==> src/rtl/imem_load_ctrl_if.sv <==
// Byte-stream input and instruction-memory write port of the boot loader.
// The slave side belongs to imem_load_ctrl; the master side is the byte source / memory.
interface imem_load_ctrl_if #(
  parameter int unsigned ADDR_W = 10
);
  logic [7:0]        in_data;
  logic              in_valid;
  logic              in_ready;
  logic              mem_we;
  logic [ADDR_W-1:0] mem_waddr;
  logic [31:0]       mem_wdata;

  modport master (
    output in_data, in_valid,
    input  in_ready, mem_we, mem_waddr, mem_wdata
  );

  modport slave (
    input  in_data, in_valid,
    output in_ready, mem_we, mem_waddr, mem_wdata
  );
endinterface

==> src/rtl/imem_load_ctrl.sv <==
// Boot loader: assembles little-endian words from a length-prefixed byte stream into imem.
// Define IMEM_LOAD_CHECKSUM_EN to require a trailing XOR checksum byte (state S_CHK).
module imem_load_ctrl #(
  parameter int unsigned DEPTH  = 1024,
  parameter int unsigned ADDR_W = 10
) (
  input  logic              clk,
  input  logic              reset,
  input  logic              start,
  imem_load_ctrl_if.slave   bus,
  output logic              core_run,
  output logic              load_done,
  output logic              load_err,
  output logic [15:0]       word_cnt
);

  localparam logic [2:0] S_LEN0 = 3'd0;
  localparam logic [2:0] S_LEN1 = 3'd1;
  localparam logic [2:0] S_DATA = 3'd2;
`ifdef IMEM_LOAD_CHECKSUM_EN
  localparam logic [2:0] S_CHK  = 3'd3;
`endif
  localparam logic [2:0] S_DONE = 3'd4;
  localparam logic [2:0] S_ERR  = 3'd5;

`ifdef IMEM_LOAD_CHECKSUM_EN
  localparam logic [2:0] S_TAIL = S_CHK;
`else
  localparam logic [2:0] S_TAIL = S_DONE;
`endif

  logic [2:0]        state_q, state_d;
  logic [15:0]       len_q, len_d;
  logic [1:0]        lane_q, lane_d;
  logic [23:0]       part_q, part_d;
  logic [15:0]       word_cnt_q, word_cnt_d;
  logic              mem_we_q, mem_we_d;
  logic [ADDR_W-1:0] mem_waddr_q, mem_waddr_d;
  logic [31:0]       mem_wdata_q, mem_wdata_d;
  logic              core_run_q, core_run_d;
  logic              load_done_q, load_done_d;
  logic              load_err_q, load_err_d;
`ifdef IMEM_LOAD_CHECKSUM_EN
  logic [7:0]        csum_q, csum_d;
`endif

  logic        in_ready;
  logic        xfer;
  logic [15:0] len_full;
  logic        last_word;

  always_comb begin
    in_ready = 1'b0;
    unique case (state_q)
      S_LEN0, S_LEN1, S_DATA: in_ready = 1'b1;
`ifdef IMEM_LOAD_CHECKSUM_EN
      S_CHK:                  in_ready = 1'b1;
`endif
      default:                in_ready = 1'b0;
    endcase
  end

  assign xfer      = bus.in_valid && in_ready;
  assign len_full  = {bus.in_data, len_q[7:0]};
  assign last_word = (word_cnt_q + 16'd1) == len_q;

  always_comb begin
    state_d     = state_q;
    len_d       = len_q;
    lane_d      = lane_q;
    part_d      = part_q;
    word_cnt_d  = word_cnt_q;
    mem_we_d    = 1'b0;
    mem_waddr_d = mem_waddr_q;
    mem_wdata_d = mem_wdata_q;
`ifdef IMEM_LOAD_CHECKSUM_EN
    csum_d      = csum_q;
    if (xfer && state_q != S_CHK) csum_d = csum_q ^ bus.in_data;
`endif

    unique case (state_q)
      S_LEN0: begin
        if (xfer) begin
          len_d[7:0] = bus.in_data;
          state_d    = S_LEN1;
        end
      end
      S_LEN1: begin
        if (xfer) begin
          len_d = len_full;
          if (32'(len_full) > DEPTH) state_d = S_ERR;
          else if (len_full == 16'd0) state_d = S_TAIL;
          else state_d = S_DATA;
        end
      end
      S_DATA: begin
        if (xfer) begin
          lane_d = lane_q + 2'd1;
          unique case (lane_q)
            2'd0: part_d[7:0]   = bus.in_data;
            2'd1: part_d[15:8]  = bus.in_data;
            2'd2: part_d[23:16] = bus.in_data;
            default: begin
              mem_we_d    = 1'b1;
              mem_wdata_d = {bus.in_data, part_q};
              // Word address equals the count of words already written.
              mem_waddr_d = word_cnt_q[ADDR_W-1:0];
              word_cnt_d  = word_cnt_q + 16'd1;
              if (last_word) state_d = S_TAIL;
            end
          endcase
        end
      end
`ifdef IMEM_LOAD_CHECKSUM_EN
      S_CHK: begin
        if (xfer) state_d = (bus.in_data == csum_q) ? S_DONE : S_ERR;
      end
`endif
      S_DONE, S_ERR: begin
        if (start) begin
          state_d     = S_LEN0;
          len_d       = 16'd0;
          lane_d      = 2'd0;
          part_d      = 24'd0;
          word_cnt_d  = 16'd0;
          mem_waddr_d = '0;
`ifdef IMEM_LOAD_CHECKSUM_EN
          csum_d      = 8'd0;
`endif
        end
      end
      default: state_d = S_LEN0;
    endcase

    // Release only once the final write has left the pipeline.
    core_run_d  = (state_d == S_DONE) && !mem_we_d;
    load_done_d = (state_d == S_DONE) && !mem_we_d;
    load_err_d  = (state_d == S_ERR);
  end

  always_ff @(posedge clk or negedge reset) begin
    if (!reset) begin
      state_q     <= S_LEN0;
      len_q       <= 16'd0;
      lane_q      <= 2'd0;
      part_q      <= 24'd0;
      word_cnt_q  <= 16'd0;
      mem_we_q    <= 1'b0;
      mem_waddr_q <= '0;
      mem_wdata_q <= 32'd0;
      core_run_q  <= 1'b0;
      load_done_q <= 1'b0;
      load_err_q  <= 1'b0;
`ifdef IMEM_LOAD_CHECKSUM_EN
      csum_q      <= 8'd0;
`endif
    end else begin
      state_q     <= state_d;
      len_q       <= len_d;
      lane_q      <= lane_d;
      part_q      <= part_d;
      word_cnt_q  <= word_cnt_d;
      mem_we_q    <= mem_we_d;
      mem_waddr_q <= mem_waddr_d;
      mem_wdata_q <= mem_wdata_d;
      core_run_q  <= core_run_d;
      load_done_q <= load_done_d;
      load_err_q  <= load_err_d;
`ifdef IMEM_LOAD_CHECKSUM_EN
      csum_q      <= csum_d;
`endif
    end
  end

  assign bus.in_ready  = in_ready;
  assign bus.mem_we    = mem_we_q;
  assign bus.mem_waddr = mem_waddr_q;
  assign bus.mem_wdata = mem_wdata_q;
  assign core_run      = core_run_q;
  assign load_done     = load_done_q;
  assign load_err      = load_err_q;
  assign word_cnt      = word_cnt_q;

endmodule
==> src/flat_wrapper.sv <==
// flat-port wrapper written by rule: the top's interface ports become plain ports
module imem_load_ctrl_flat 
#(
  parameter int unsigned DEPTH  = 1024,
  parameter int unsigned ADDR_W = 10
)
  (clk, reset, start, core_run, load_done, load_err, word_cnt, bus_in_data, bus_in_valid, bus_in_ready, bus_mem_we, bus_mem_waddr, bus_mem_wdata);
  imem_load_ctrl_if #(.ADDR_W(ADDR_W)) bus_i ();
  input  logic clk;
  input  logic reset;
  input  logic start;
  output logic core_run;
  output logic load_done;
  output logic load_err;
  output logic [15:0] word_cnt;
  input wire logic [$bits(bus_i.in_data)-1:0] bus_in_data;
  input wire logic [$bits(bus_i.in_valid)-1:0] bus_in_valid;
  output wire logic [$bits(bus_i.in_ready)-1:0] bus_in_ready;
  output wire logic [$bits(bus_i.mem_we)-1:0] bus_mem_we;
  output wire logic [$bits(bus_i.mem_waddr)-1:0] bus_mem_waddr;
  output wire logic [$bits(bus_i.mem_wdata)-1:0] bus_mem_wdata;
  assign bus_i.in_data = bus_in_data;
  assign bus_i.in_valid = bus_in_valid;
  assign bus_in_ready = bus_i.in_ready;
  assign bus_mem_we = bus_i.mem_we;
  assign bus_mem_waddr = bus_i.mem_waddr;
  assign bus_mem_wdata = bus_i.mem_wdata;
  imem_load_ctrl #(.DEPTH(DEPTH), .ADDR_W(ADDR_W)) u_core (.clk(clk), .reset(reset), .start(start), .bus(bus_i), .core_run(core_run), .load_done(load_done), .load_err(load_err), .word_cnt(word_cnt));
endmodule
==> config.mk <==
export PLATFORM = ihp-sg13g2
export DESIGN_NAME = imem_load_ctrl_flat
export DESIGN_NICKNAME = d
export VERILOG_FILES = /design/src/rtl/imem_load_ctrl_if.sv /design/src/rtl/imem_load_ctrl.sv /design/src/flat_wrapper.sv
export SDC_FILE = /design/constraint.sdc
export NUM_CORES = 1
export LEC_CHECK = 0
export BUFFER_PORTS_ARGS = -buffer_cell sg13g2_buf_4
export CAP_MARGIN = 20
export CORE_UTILIZATION = 45
export CTS_CLUSTER_DIAMETER = 120
export DETAILED_ROUTE_END_ITERATION = 10
export PLACE_DENSITY = 0.71
export SLEW_MARGIN = 5
export SYNTH_ARGS = -nofsm -noshare
export SYNTH_HDL_FRONTEND = slang
export SYNTH_SLANG_ARGS = --single-unit
==> constraint.sdc <==
create_clock -name clk -period 1.8 [get_ports clk]
set_clock_uncertainty 0.15 [all_clocks]
set_input_delay 0.09 -clock clk [delete_from_list [all_inputs] [get_ports clk]]
set_output_delay 0.09 -clock clk [all_outputs]
set_load 0.05 [all_outputs]
## Word-level counts from Yosys, hierarchy flattened

Cells that the tools add are included.

| cells by class | value |
|---|---|
| add/subtract/negate cells | 2 |
| order comparisons | 1 |
| equality and inequality tests | 17 |
| multiplexer cells | 34 |
| bitwise gates (word level) | 2 |
| reductions and logical operators | 20 |

Operators with widths:

| kind | count |
|---|---|
| $mux W16 | 4 |
| $mux W24 | 2 |
| $pmux W24 S2 | 1 |
| $mux W8 | 4 |
| $pmux W16 S2 | 1 |
| $mux W10 | 3 |
| $mux W3 | 8 |
| $pmux W8 S3 | 1 |
| $pmux W10 S2 | 1 |
| $reduce_and A4 Y1 | 5 |
| $add A16 B1 Y16 const B | 1 |
| $eq A16 B16 Y1 | 1 |
| $gt A16 B11 Y1 const B | 1 |
| $logic_not A16 Y1 | 1 |
| $pmux W8 S2 | 1 |
| $eq A3 B3 Y1 const B | 4 |
| $ne A2 B1 Y1 const B | 6 |
| $pmux W3 S4 | 1 |
| $reduce_and A3 Y1 | 3 |
| $reduce_bool A2 Y1 | 3 |
| $reduce_or A3 Y1 | 2 |
| $mux W1 | 4 |
| $mux W2 | 2 |
| $ne A2 B2 Y1 const B | 2 |
| 12 further kinds | 14 |

| storage, ports and cells | value |
|---|---|
| register bits | 106 |
| bits of input ports | 12 |
| output and inout bits | 63 |
| word-level logic and storage cells | 89 |

## Depth between registers and ports, before layout

Gate-level depths: netlist of run 1.

| depth | value |
|---|---|
| depth after elaboration | 8 |
| gate-level depth with buffers | 9 |
| depth with buffers taken out | 6 |

## Least setup slack after synthesis of run 1

No wires, ideal clock.

| timing | value |
|---|---|
| kind | reg-to-reg |
| start point | register u_core.word_cnt_q[7], in the netlist u_core.word_cnt[7] |
| end point | register u_core.state_q[2] |
| library setup time | 0.123 ns |
| data arrival time | 1.365 ns |
| required time | 1.527 ns |
| setup slack | 0.162 ns |
| stages on the path, launching flop included | 8 |
| path buffers | 1 |
| period minus slack after synthesis | 1.638 ns |
| path through | dfrbpq_1 -> buf_16 -> nand4_1 -> nor4_2 -> mux4_1 -> a22oi_1 -> nand2b_1 -> o21ai_1 |

| on the way | value |
|---|---|
| longest elaborated chain between the ends | 6 |

RTL lines:

| what | RTL line | text |
|---|---|---|
| from (decl) | imem_load_ctrl.sv:36 | `logic [15:0] word_cnt_q, word_cnt_d;` |
| from (signal assigned) | imem_load_ctrl.sv:162 | `word_cnt_q <= word_cnt_d;` |
| $add A16 B1 Y16 | imem_load_ctrl.sv:65 | `assign last_word = (word_cnt_q + 16'd1) == len_q;` |
| $eq A16 B16 Y1 | imem_load_ctrl.sv:65 |  |
| $mux W3 | imem_load_ctrl.sv:109 | `if (last_word) state_d = S_TAIL;` |
| $mux W3 | imem_load_ctrl.sv:99 | `unique case (lane_q)` |
| $mux W3 | imem_load_ctrl.sv:97 | `if (xfer) begin` |
| $pmux W3 S4 | imem_load_ctrl.sv:81 | `unique case (state_q)` |
| via u_core.state_d[2] | imem_load_ctrl.sv:32 | `logic [2:0] state_q, state_d;` |
| to (signal assigned) | imem_load_ctrl.sv:158 | `state_q <= state_d;` |
| to (decl) | imem_load_ctrl.sv:32 |  |

The timed path passes the listed nets, and every way through them passes these cells.
A chain may end at the register's enable or synchronous reset.

## Worst setup path in the final report of run 1

| timing | value |
|---|---|
| start point | register u_core.state_q[1] |
| end point | register u_core.part_q[8] |

| on the way | value |
|---|---|
| longest elaborated chain between the ends | 6 |
| elaborated cells on any way between the ends | 15 |
| classes of those cells | eq/ne: 7; mux: 2; reduce/logical: 6 |

RTL lines:

| what | RTL line | text |
|---|---|---|
| $eq A3 B2 Y1 (tied with other cells) | imem_load_ctrl.sv:54, imem_load_ctrl.sv:81 |  |
| $reduce_or A3 Y1 | imem_load_ctrl.sv:54 | `unique case (state_q)` |
| $mux W1 | imem_load_ctrl.sv:54 |  |
| $logic_and A1 B1 Y1 | imem_load_ctrl.sv:63 | `assign xfer = bus.in_valid && in_ready;` |
| $ne A2 B1 Y1 (no source line) | -- |  |
| $reduce_and A4 Y1 (no source line) | -- |  |
| to (signal assigned) | imem_load_ctrl.sv:161 | `part_q <= part_d;` |
| to (decl) | imem_load_ctrl.sv:35 | `logic [23:0] part_q, part_d;` |

Several ways; a longest one is shown, not always the timed one.

==> flow_summary_export.csv, run 1 <==
group,metric,value,unit
status,outcome,"finished, violations left",
status,violations,"fanout limit",
power_and_ir_drop,seqPwrFrac,0.523,
logic_synthesis,ys_types,34,
sta,fin_setup_tns,0,ps
global_routing,grt_overflow,0,
cts,clockRootBuffer,"buf_8",
critical_path,crit_fanout,8,
hold_path,worstHoldPathType,"register to register",
die,ios,75,
placed_design,dpl.hpwl,13.4,mm
power_and_ir_drop,p_switching,0.00231,W
critical_path,reg2reg_from,"u_core.state_q[1]",
cts,clkTransAtPathRegs,30,ps
detailed_routing,ant_nets,0,
logic_synthesis,ys_top_cells_by_area,"dfrbpq_1 56%, o21ai_1 8.1%, nand2_1 5.4%",
power_and_ir_drop,clkPwrFrac,0.231,
sta,max_freq,0.597,GHz
detailed_routing,drc,0,
sta,slew_violations,0,
power_and_ir_drop,p_int,0.00646,W
detailed_routing,routed_wl,17.9,mm
sta,slew_headroom,0.852,
logic_synthesis,syn_nets,532,
global_routing,grt_use_total,0.0774,
finish,fillCellCount,1053,
run,maxCapViolations,0,
cts,cts_buffers,17,
die,fp.dieArea,0.0320,mm²
cts,clock_latency,300,ps
logic_synthesis,syn-mean-instance-area,17.9,µm²
detailed_routing,drt_first_pass_iters,4,
finish,n_antenna_cell,0,
global_routing,grt.busiest_layer,"Metal2",
die,rows,37,
critical_path,cp.arrival,1690,ps
logic_synthesis,seq_area_frac_synth,0.558,
global_routing,metal3_usage,0.123,
logic_synthesis,synth_seq_cells,106,
critical_path,path_class,"register to register",
hold_path,hp-start,"u_core.part_q[18]",
global_routing,grt_pass1_vias,4240,
critical_path,startpoint_type,"register",
sta,finalSetupViolations,0,
finish,final_cell_area,0.0113,mm²
sta,period_minus_slack,1670,ps
global_routing,antenna_found_initial,0,
logic_synthesis,yosysMostFrequentCell,"dfrbpq_1",
power_and_ir_drop,power_density,777,mW/mm²
logic_synthesis,ys.flop_type,"dfrbpq_1",
critical_path,worstSetupEndpointType,"register",
critical_path,worstPathRequired,1810,ps
die,start_util,0.465,
cts,cts.path.max_buffers,2,
cts,tritoncts,"built",
power_and_ir_drop,comb_power_share,0.247,
power_and_ir_drop,p_sw_frac,0.264,
logic_synthesis,synth_area,0.00930,mm²
sta,fanout_violations,1,
die,die_h,179,µm
logic_synthesis,yosys.area.top_type_share,0.558,
placed_design,dpl_cell_area,0.0103,mm²
logic_synthesis,ys_warn_count,1,
logic_synthesis,synth_top_cell_by_area,"dfrbpq_1",
placed_design,port_buffers,74,
global_routing,grt_pass1_wl,28.4,mm
cts,cts.sinks,106,
global_routing,grt_max_degree,17,
cts,htree_levels,4,
power_and_ir_drop,p_leak,631,nW
sta,rsz0062_at_grt,"false",
detailed_routing,vias,4033,
cts,cts_setup_buffers,0,
detailed_routing,post_drt_via_cell_ratio,6.22,
sta,final_hold_viol_count,0,
sta,worstMarginPinSlew,371,ps
sta,finalCritPeriodShare,0.930,
detailed_routing,drtIter0Drc,211,
global_routing,metal4_usage,0.000424,
finish,drive_gt1_frac,0.162,
critical_path,critPathLaunch,"u_core.state_q[1]",
logic_synthesis,synthTopCellsByCount,"106 x dfrbpq_1, 83 x o21ai_1, 69 x nand2_1",
die,die_x,179,µm
die,core,0.0200,mm²
logic_synthesis,syn_inst,520,
die,tap_cells,0,
finish,area_delta_synth_final,21.4,%
finish,finalNetCount,656,
detailed_routing,avgRoutedWirePerCell,27.6,µm
global_routing,metal2_usage,0.194,
placed_design,place_congestion,0.519,
power_and_ir_drop,ir_drop,10.9,mV
## stage by stage
step | util | instances | total power [W] | setup slack [ps] | hold slack (ps)
global placement | 0.516 | 614 | 0.00670 | 246 | 127
detailed placement | 0.516 | 614 | 0.00676 | 178 | 131
global route | 0.564 | 648 | 0.00910 | 39.2 | 162
CTS | 0.564 | 648 | 0.00881 | 162 | 142
finish | 0.564 | 648 | 0.00877 | 126 | 139
floorplan | - | 520 | 0.00596 | 162 | 35.6
## worst paths after layout
path / end / slack (ps) / depth (start not counted)
min reg2reg: u_core.part_q[18] / 140 / 2
max: u_core.part_q[8] / 130 / 7
max reg2reg: u_core.part_q[8] / 130 / 7
min: u_core.part_q[18] / 140 / 2
min in group asynchronous: u_core.bus.mem_wdata[28] / 240 / 2
max in group asynchronous: u_core.part_q[8] / 720 / 4
## layout make-up
cell class              count  area, µm²  area share
clock buffers              17        749      0.0664
clock inverters             6       32.7     0.00289
inverters                  37        201      0.0178
multi-input cells         336       3410       0.302
flip-flops and latches    106       5190       0.460
repair buffers            146       1700       0.151
## power groups by stage
stage          logic (W)  clock network (W)  registers, W
2_1_floorplan   0.000828                  0       0.00513
3_3_place_gp     0.00211                  0       0.00460
3_5_place_dp     0.00215                  0       0.00461
4_1_cts          0.00217            0.00205       0.00459
5_1_grt          0.00232            0.00213       0.00465
6_report         0.00216            0.00202       0.00458
## worst max-delay path: stages (launching register included)
cell	delay (ps)
dfrbpq_1	270
inv_1	110
nor3_2	210
nand3_1	150
o21ai_1	340
buf_1	190
nand2b_1	80
o21ai_1	40
## per-layer routing
| layer | vias to the layer above | wire length (µm) | share of wire |
|---|---|---|---|
| Metal3 | 69 | 7920 | 0.44 |
| Metal4 | 2 | 356 | 0.020 |
| Metal2 | 1865 | 9580 | 0.54 |
| Metal5 | - | 3 | 0.00017 |
| Metal1 | 2097 | - | - |
## logic make-up after synthesis
group | after synthesis | share of synthesized area
buffers and inverters | 78 | 0.0751
XOR/XNOR | 20 | 0.0312
flip-flops | 106 | 0.558
AO/OA/AOI/OAI | 118 | 0.121
AND/OR/NAND/NOR | 173 | 0.164
multiplexers | 25 | 0.0509
## cells in the final DEF, fill, tap and decap left out, types with 4 or more instances in the layout
cell type / synthesis / routed
buf_16: 1 / 16
a21oi_1: 16 / 16
nor3_2: 4 / 4
inv_1: 37 / 43
and2_1: 4 / 4
nand2b_1: 13 / 13
nor2b_1: 5 / 5
nand3_1: 21 / 21
a22oi_1: 12 / 12
and3_1: 5 / 5
nand2_1: 69 / 69
nand4_1: 11 / 11
a21o_1: 5 / 5
nor2_1: 17 / 17
buf_2: 16 / 4
o21ai_1: 83 / 83
dlygate4sd3_1: 0 / 11
xor2_1: 9 / 9
buf_4: 7 / 74
dfrbpq_1: 106 / 106
nor4_1: 5 / 5
buf_1: 12 / 57
mux2_1: 24 / 24
xnor2_1: 11 / 11
nor3_1: 11 / 11
## flip-flops by register name (all words and copies together) (netlist names), 2 cells and up
| signal | cells |
|---|---|
| u_core.bus.mem_waddr | 10 |
| u_core.bus.mem_wdata | 32 |
| u_core.lane_q | 2 |
| u_core.len_q | 16 |
| u_core.part_q | 24 |
| u_core.state_q | 3 |
| u_core.word_cnt | 16 |
## timing repair
item,in CTS,in global routing
hold endpoints to repair,55,0
hold buffers,11,0
gates resized for setup,0,0
No activity file was read; power rests on OpenSTA's default activity.
==> inputs of run 2 (changes only) <==
--- a/config.mk
+++ b/config.mk
@@ -7,10 +7,12 @@
 export LEC_CHECK = 0
 export BUFFER_PORTS_ARGS = -buffer_cell sg13g2_buf_4
 export CAP_MARGIN = 20
+export CELL_PAD_IN_SITES_DETAIL_PLACEMENT = 0
+export CELL_PAD_IN_SITES_GLOBAL_PLACEMENT = 1
 export CORE_UTILIZATION = 45
 export CTS_CLUSTER_DIAMETER = 120
 export DETAILED_ROUTE_END_ITERATION = 10
-export PLACE_DENSITY = 0.71
+export PLACE_DENSITY = 0.84
 export SLEW_MARGIN = 5
 export SYNTH_ARGS = -nofsm -noshare
 export SYNTH_HDL_FRONTEND = slang
==> run 2 against run 1 <==
Effect of this change:
- fmax up 5.2%
- largest power group unchanged
- non-clock buffer count up 8
- clock power about the same
- wire length about the same
- sequential share of layout area down 0.26 points
- critical path type unchanged
- global-route usage up 0.10 points
- setup slack better by 83 ps
- sequential power about the same
- design area up 0.58%
- core utilization up 0.33 points
- critical path depth unchanged
- the flow still finishes with violations (fanout limit)
==> flow_summary_export.csv, run 2 (same netlist as run 1, synthesis figures left out) <==
group,metric,value,unit
status,outcome,"finished, violations left",
status,violations,"fanout limit",
die,core,0.0200,mm²
detailed_routing,ant_nets,0,
cts,clock_latency,300,ps
power_and_ir_drop,ir_drop,19.5,mV
finish,largest_reg_flops,32,
finish,drive_gt1_frac,0.162,
global_routing,grt_pass1_wl,28.2,mm
sta,slew_headroom,0.866,
critical_path,startpoint_type,"register",
critical_path,crit_fanout,8,
placed_design,place_congestion,0.521,
detailed_routing,routed-wl-metal3,7.73,mm
placed_design,dpl_worst_slack,146,ps
die,tap_cells,0,
global_routing,antenna_found_initial,0,
sta,finalCritPeriodShare,0.884,
sta,fin_setup_tns,0,ps
run,maxCapViolations,0,
critical_path,r2r_slack,210,ps
finish,final_cell_area,0.0114,mm²
cts,htree_levels,4,
finish,finalNetCount,664,
power_and_ir_drop,power_density,771,mW/mm²
die,die_h,179,µm
sta,final_hold_viol_count,0,
sta,slew_violations,0,
critical_path,cp_num_buf_inv,3,
detailed_routing,avgRoutedWirePerCell,27.2,µm
sta,rsz0062_at_grt,"false",
placed_design,dpl_cell_area,0.0104,mm²
die,rows,37,
sta,hold_ws,138,ps
critical_path,reg2reg_from,"u_core.state_q[0]",
critical_path,path_class,"register to register",
detailed_routing,drt_first_pass_iters,4,
critical_path,crit_family,"simple AND/OR/NAND/NOR gates",
hold_path,worstHoldPathType,"register to register",
critical_path,crit_end,"u_core.part_q[21]",
global_routing,grt_use_total,0.0784,
finish,n_antenna_cell,0,
finish,area_delta_synth_final,22.1,%
sta,max_freq,0.628,GHz
cts,tritoncts,"built",
critical_path,slowest_delay,250,ps
placed_design,dpl.hpwl,13.7,mm
critical_path,worstSetupEndpointType,"register",
detailed_routing,routed_wl,17.9,mm
sta,finalSetupViolations,0,
sta,fin_ws,209,ps
critical_path,worst_path_most_repeated_cell,"buf_1",
critical_path,worstPathCellList,"buf_1, inv_1, nand4_1, nor2_1, a21oi_2, buf_1, o21ai_1",
critical_path,critPathLaunch,"u_core.state_q[0]",
sta,fanout_violations,1,
cts,cts.path.max_buffers,2,
critical_path,worstPathRequired,1810,ps
sta,worstMarginPinSlew,335,ps
detailed_routing,drt-metal2-wl,9.76,mm
cts,cts_buffers,17,
finish,final_common_cell,"dfrbpq_1",
critical_path,critPathSlowestCell,"nand4_1",
die,start_util,0.465,
finish,layout_common_cells,"106 x dfrbpq_1, 83 x o21ai_1, 75 x buf_4",
power_and_ir_drop,p_total,0.00875,W
detailed_routing,drtIter0Drc,225,
placed_design,port_buffers,74,
critical_path,cp.arrival,1610,ps
critical_path,worstRegToRegCells,7,
cts,cts.sinks,106,
global_routing,grt_pass1_vias,4150,
die,die_x,179,µm
sta,period_minus_slack,1590,ps
critical_path,reg2reg_to,"u_core.part_q[21]",
die,fp.dieArea,0.0320,mm²
global_routing,grt_max_degree,17,
detailed_routing,wl_metal4,374,µm
die,ios,75,
power_and_ir_drop,p_leak,627,nW
cts,clkTransAtPathRegs,30,ps
critical_path,cp_num_cells,7,
cts,clockRootBuffer,"buf_8",
global_routing,grt_overflow,0,
detailed_routing,post_drt_via_cell_ratio,6.08,
detailed_routing,drc,0,
detailed_routing,vias,3989,
[run 2: cell types whose count changed in the layout (fill, tap and decap cells not counted)]
| cell | change |
|---|---|
| buf_1 | +7 |
| buf_4 | +1 |
[run 2: report_power, final]
group	switching (W)	total, W	internal (W)
combinational	0.00128	0.00215	0.000869
clock	0.000676	0.00202	0.00134
sequential	0.000339	0.00459	0.00425
[run 2: metal layers]
layer	GRT usage	part of all wire	up-vias
Metal1	-	-	2117
Metal2	0.201	0.55	1800
Metal3	0.121	0.43	72
Metal4	0	0.021	0
Metal5	0	0	-
[run 2: cell type report]
cell class                 instances  area [µm²]
sequential                       106        5190
clock buffer                      17         749
inverter                          37         201
multi-input combinational        336        3410
clock inverter                     6        32.7
timing repair buffer             154        1770
fill                            1033        8650
[run 2: through the flow]
stage / cells / util
floorplan: 520 / -
global placement: 621 / 0.519
detailed placement: 621 / 0.519
CTS: 655 / 0.567
global route: 656 / 0.568
finish: 656 / 0.568
[run 2: timing repair]
action,4_1_cts,5_1_grt
setup endpoints to repair,0,1
endpoints found under the hold margin,56,0
hold buffers,11,0
setup buffers,0,1
resized for setup,0,0
[run 2: worst min path at each step]
| stage | from | to | cells past startpoint |
|---|---|---|---|
| 3_3_place_gp | u_core.part_q[23] | u_core.part_q[23] | 2 |
| 4_1_cts | u_core.part_q[20] | u_core.part_q[20] | 2 |
| 3_5_place_dp | u_core.bus.mem_wdata[14] | u_core.bus.mem_wdata[14] | 2 |
| 6_report | u_core.part_q[19] | u_core.part_q[19] | 2 |
| 2_1_floorplan | reset | u_core.bus.mem_waddr[0] | 0 |
| 5_1_grt | u_core.bus.mem_waddr[6] | u_core.bus.mem_waddr[6] | 2 |
[run 2: tightest hold or removal path: stages, from the launching register on]
cell	delay (ps)
dfrbpq_1	180
nand2_1	40
o21ai_1	40
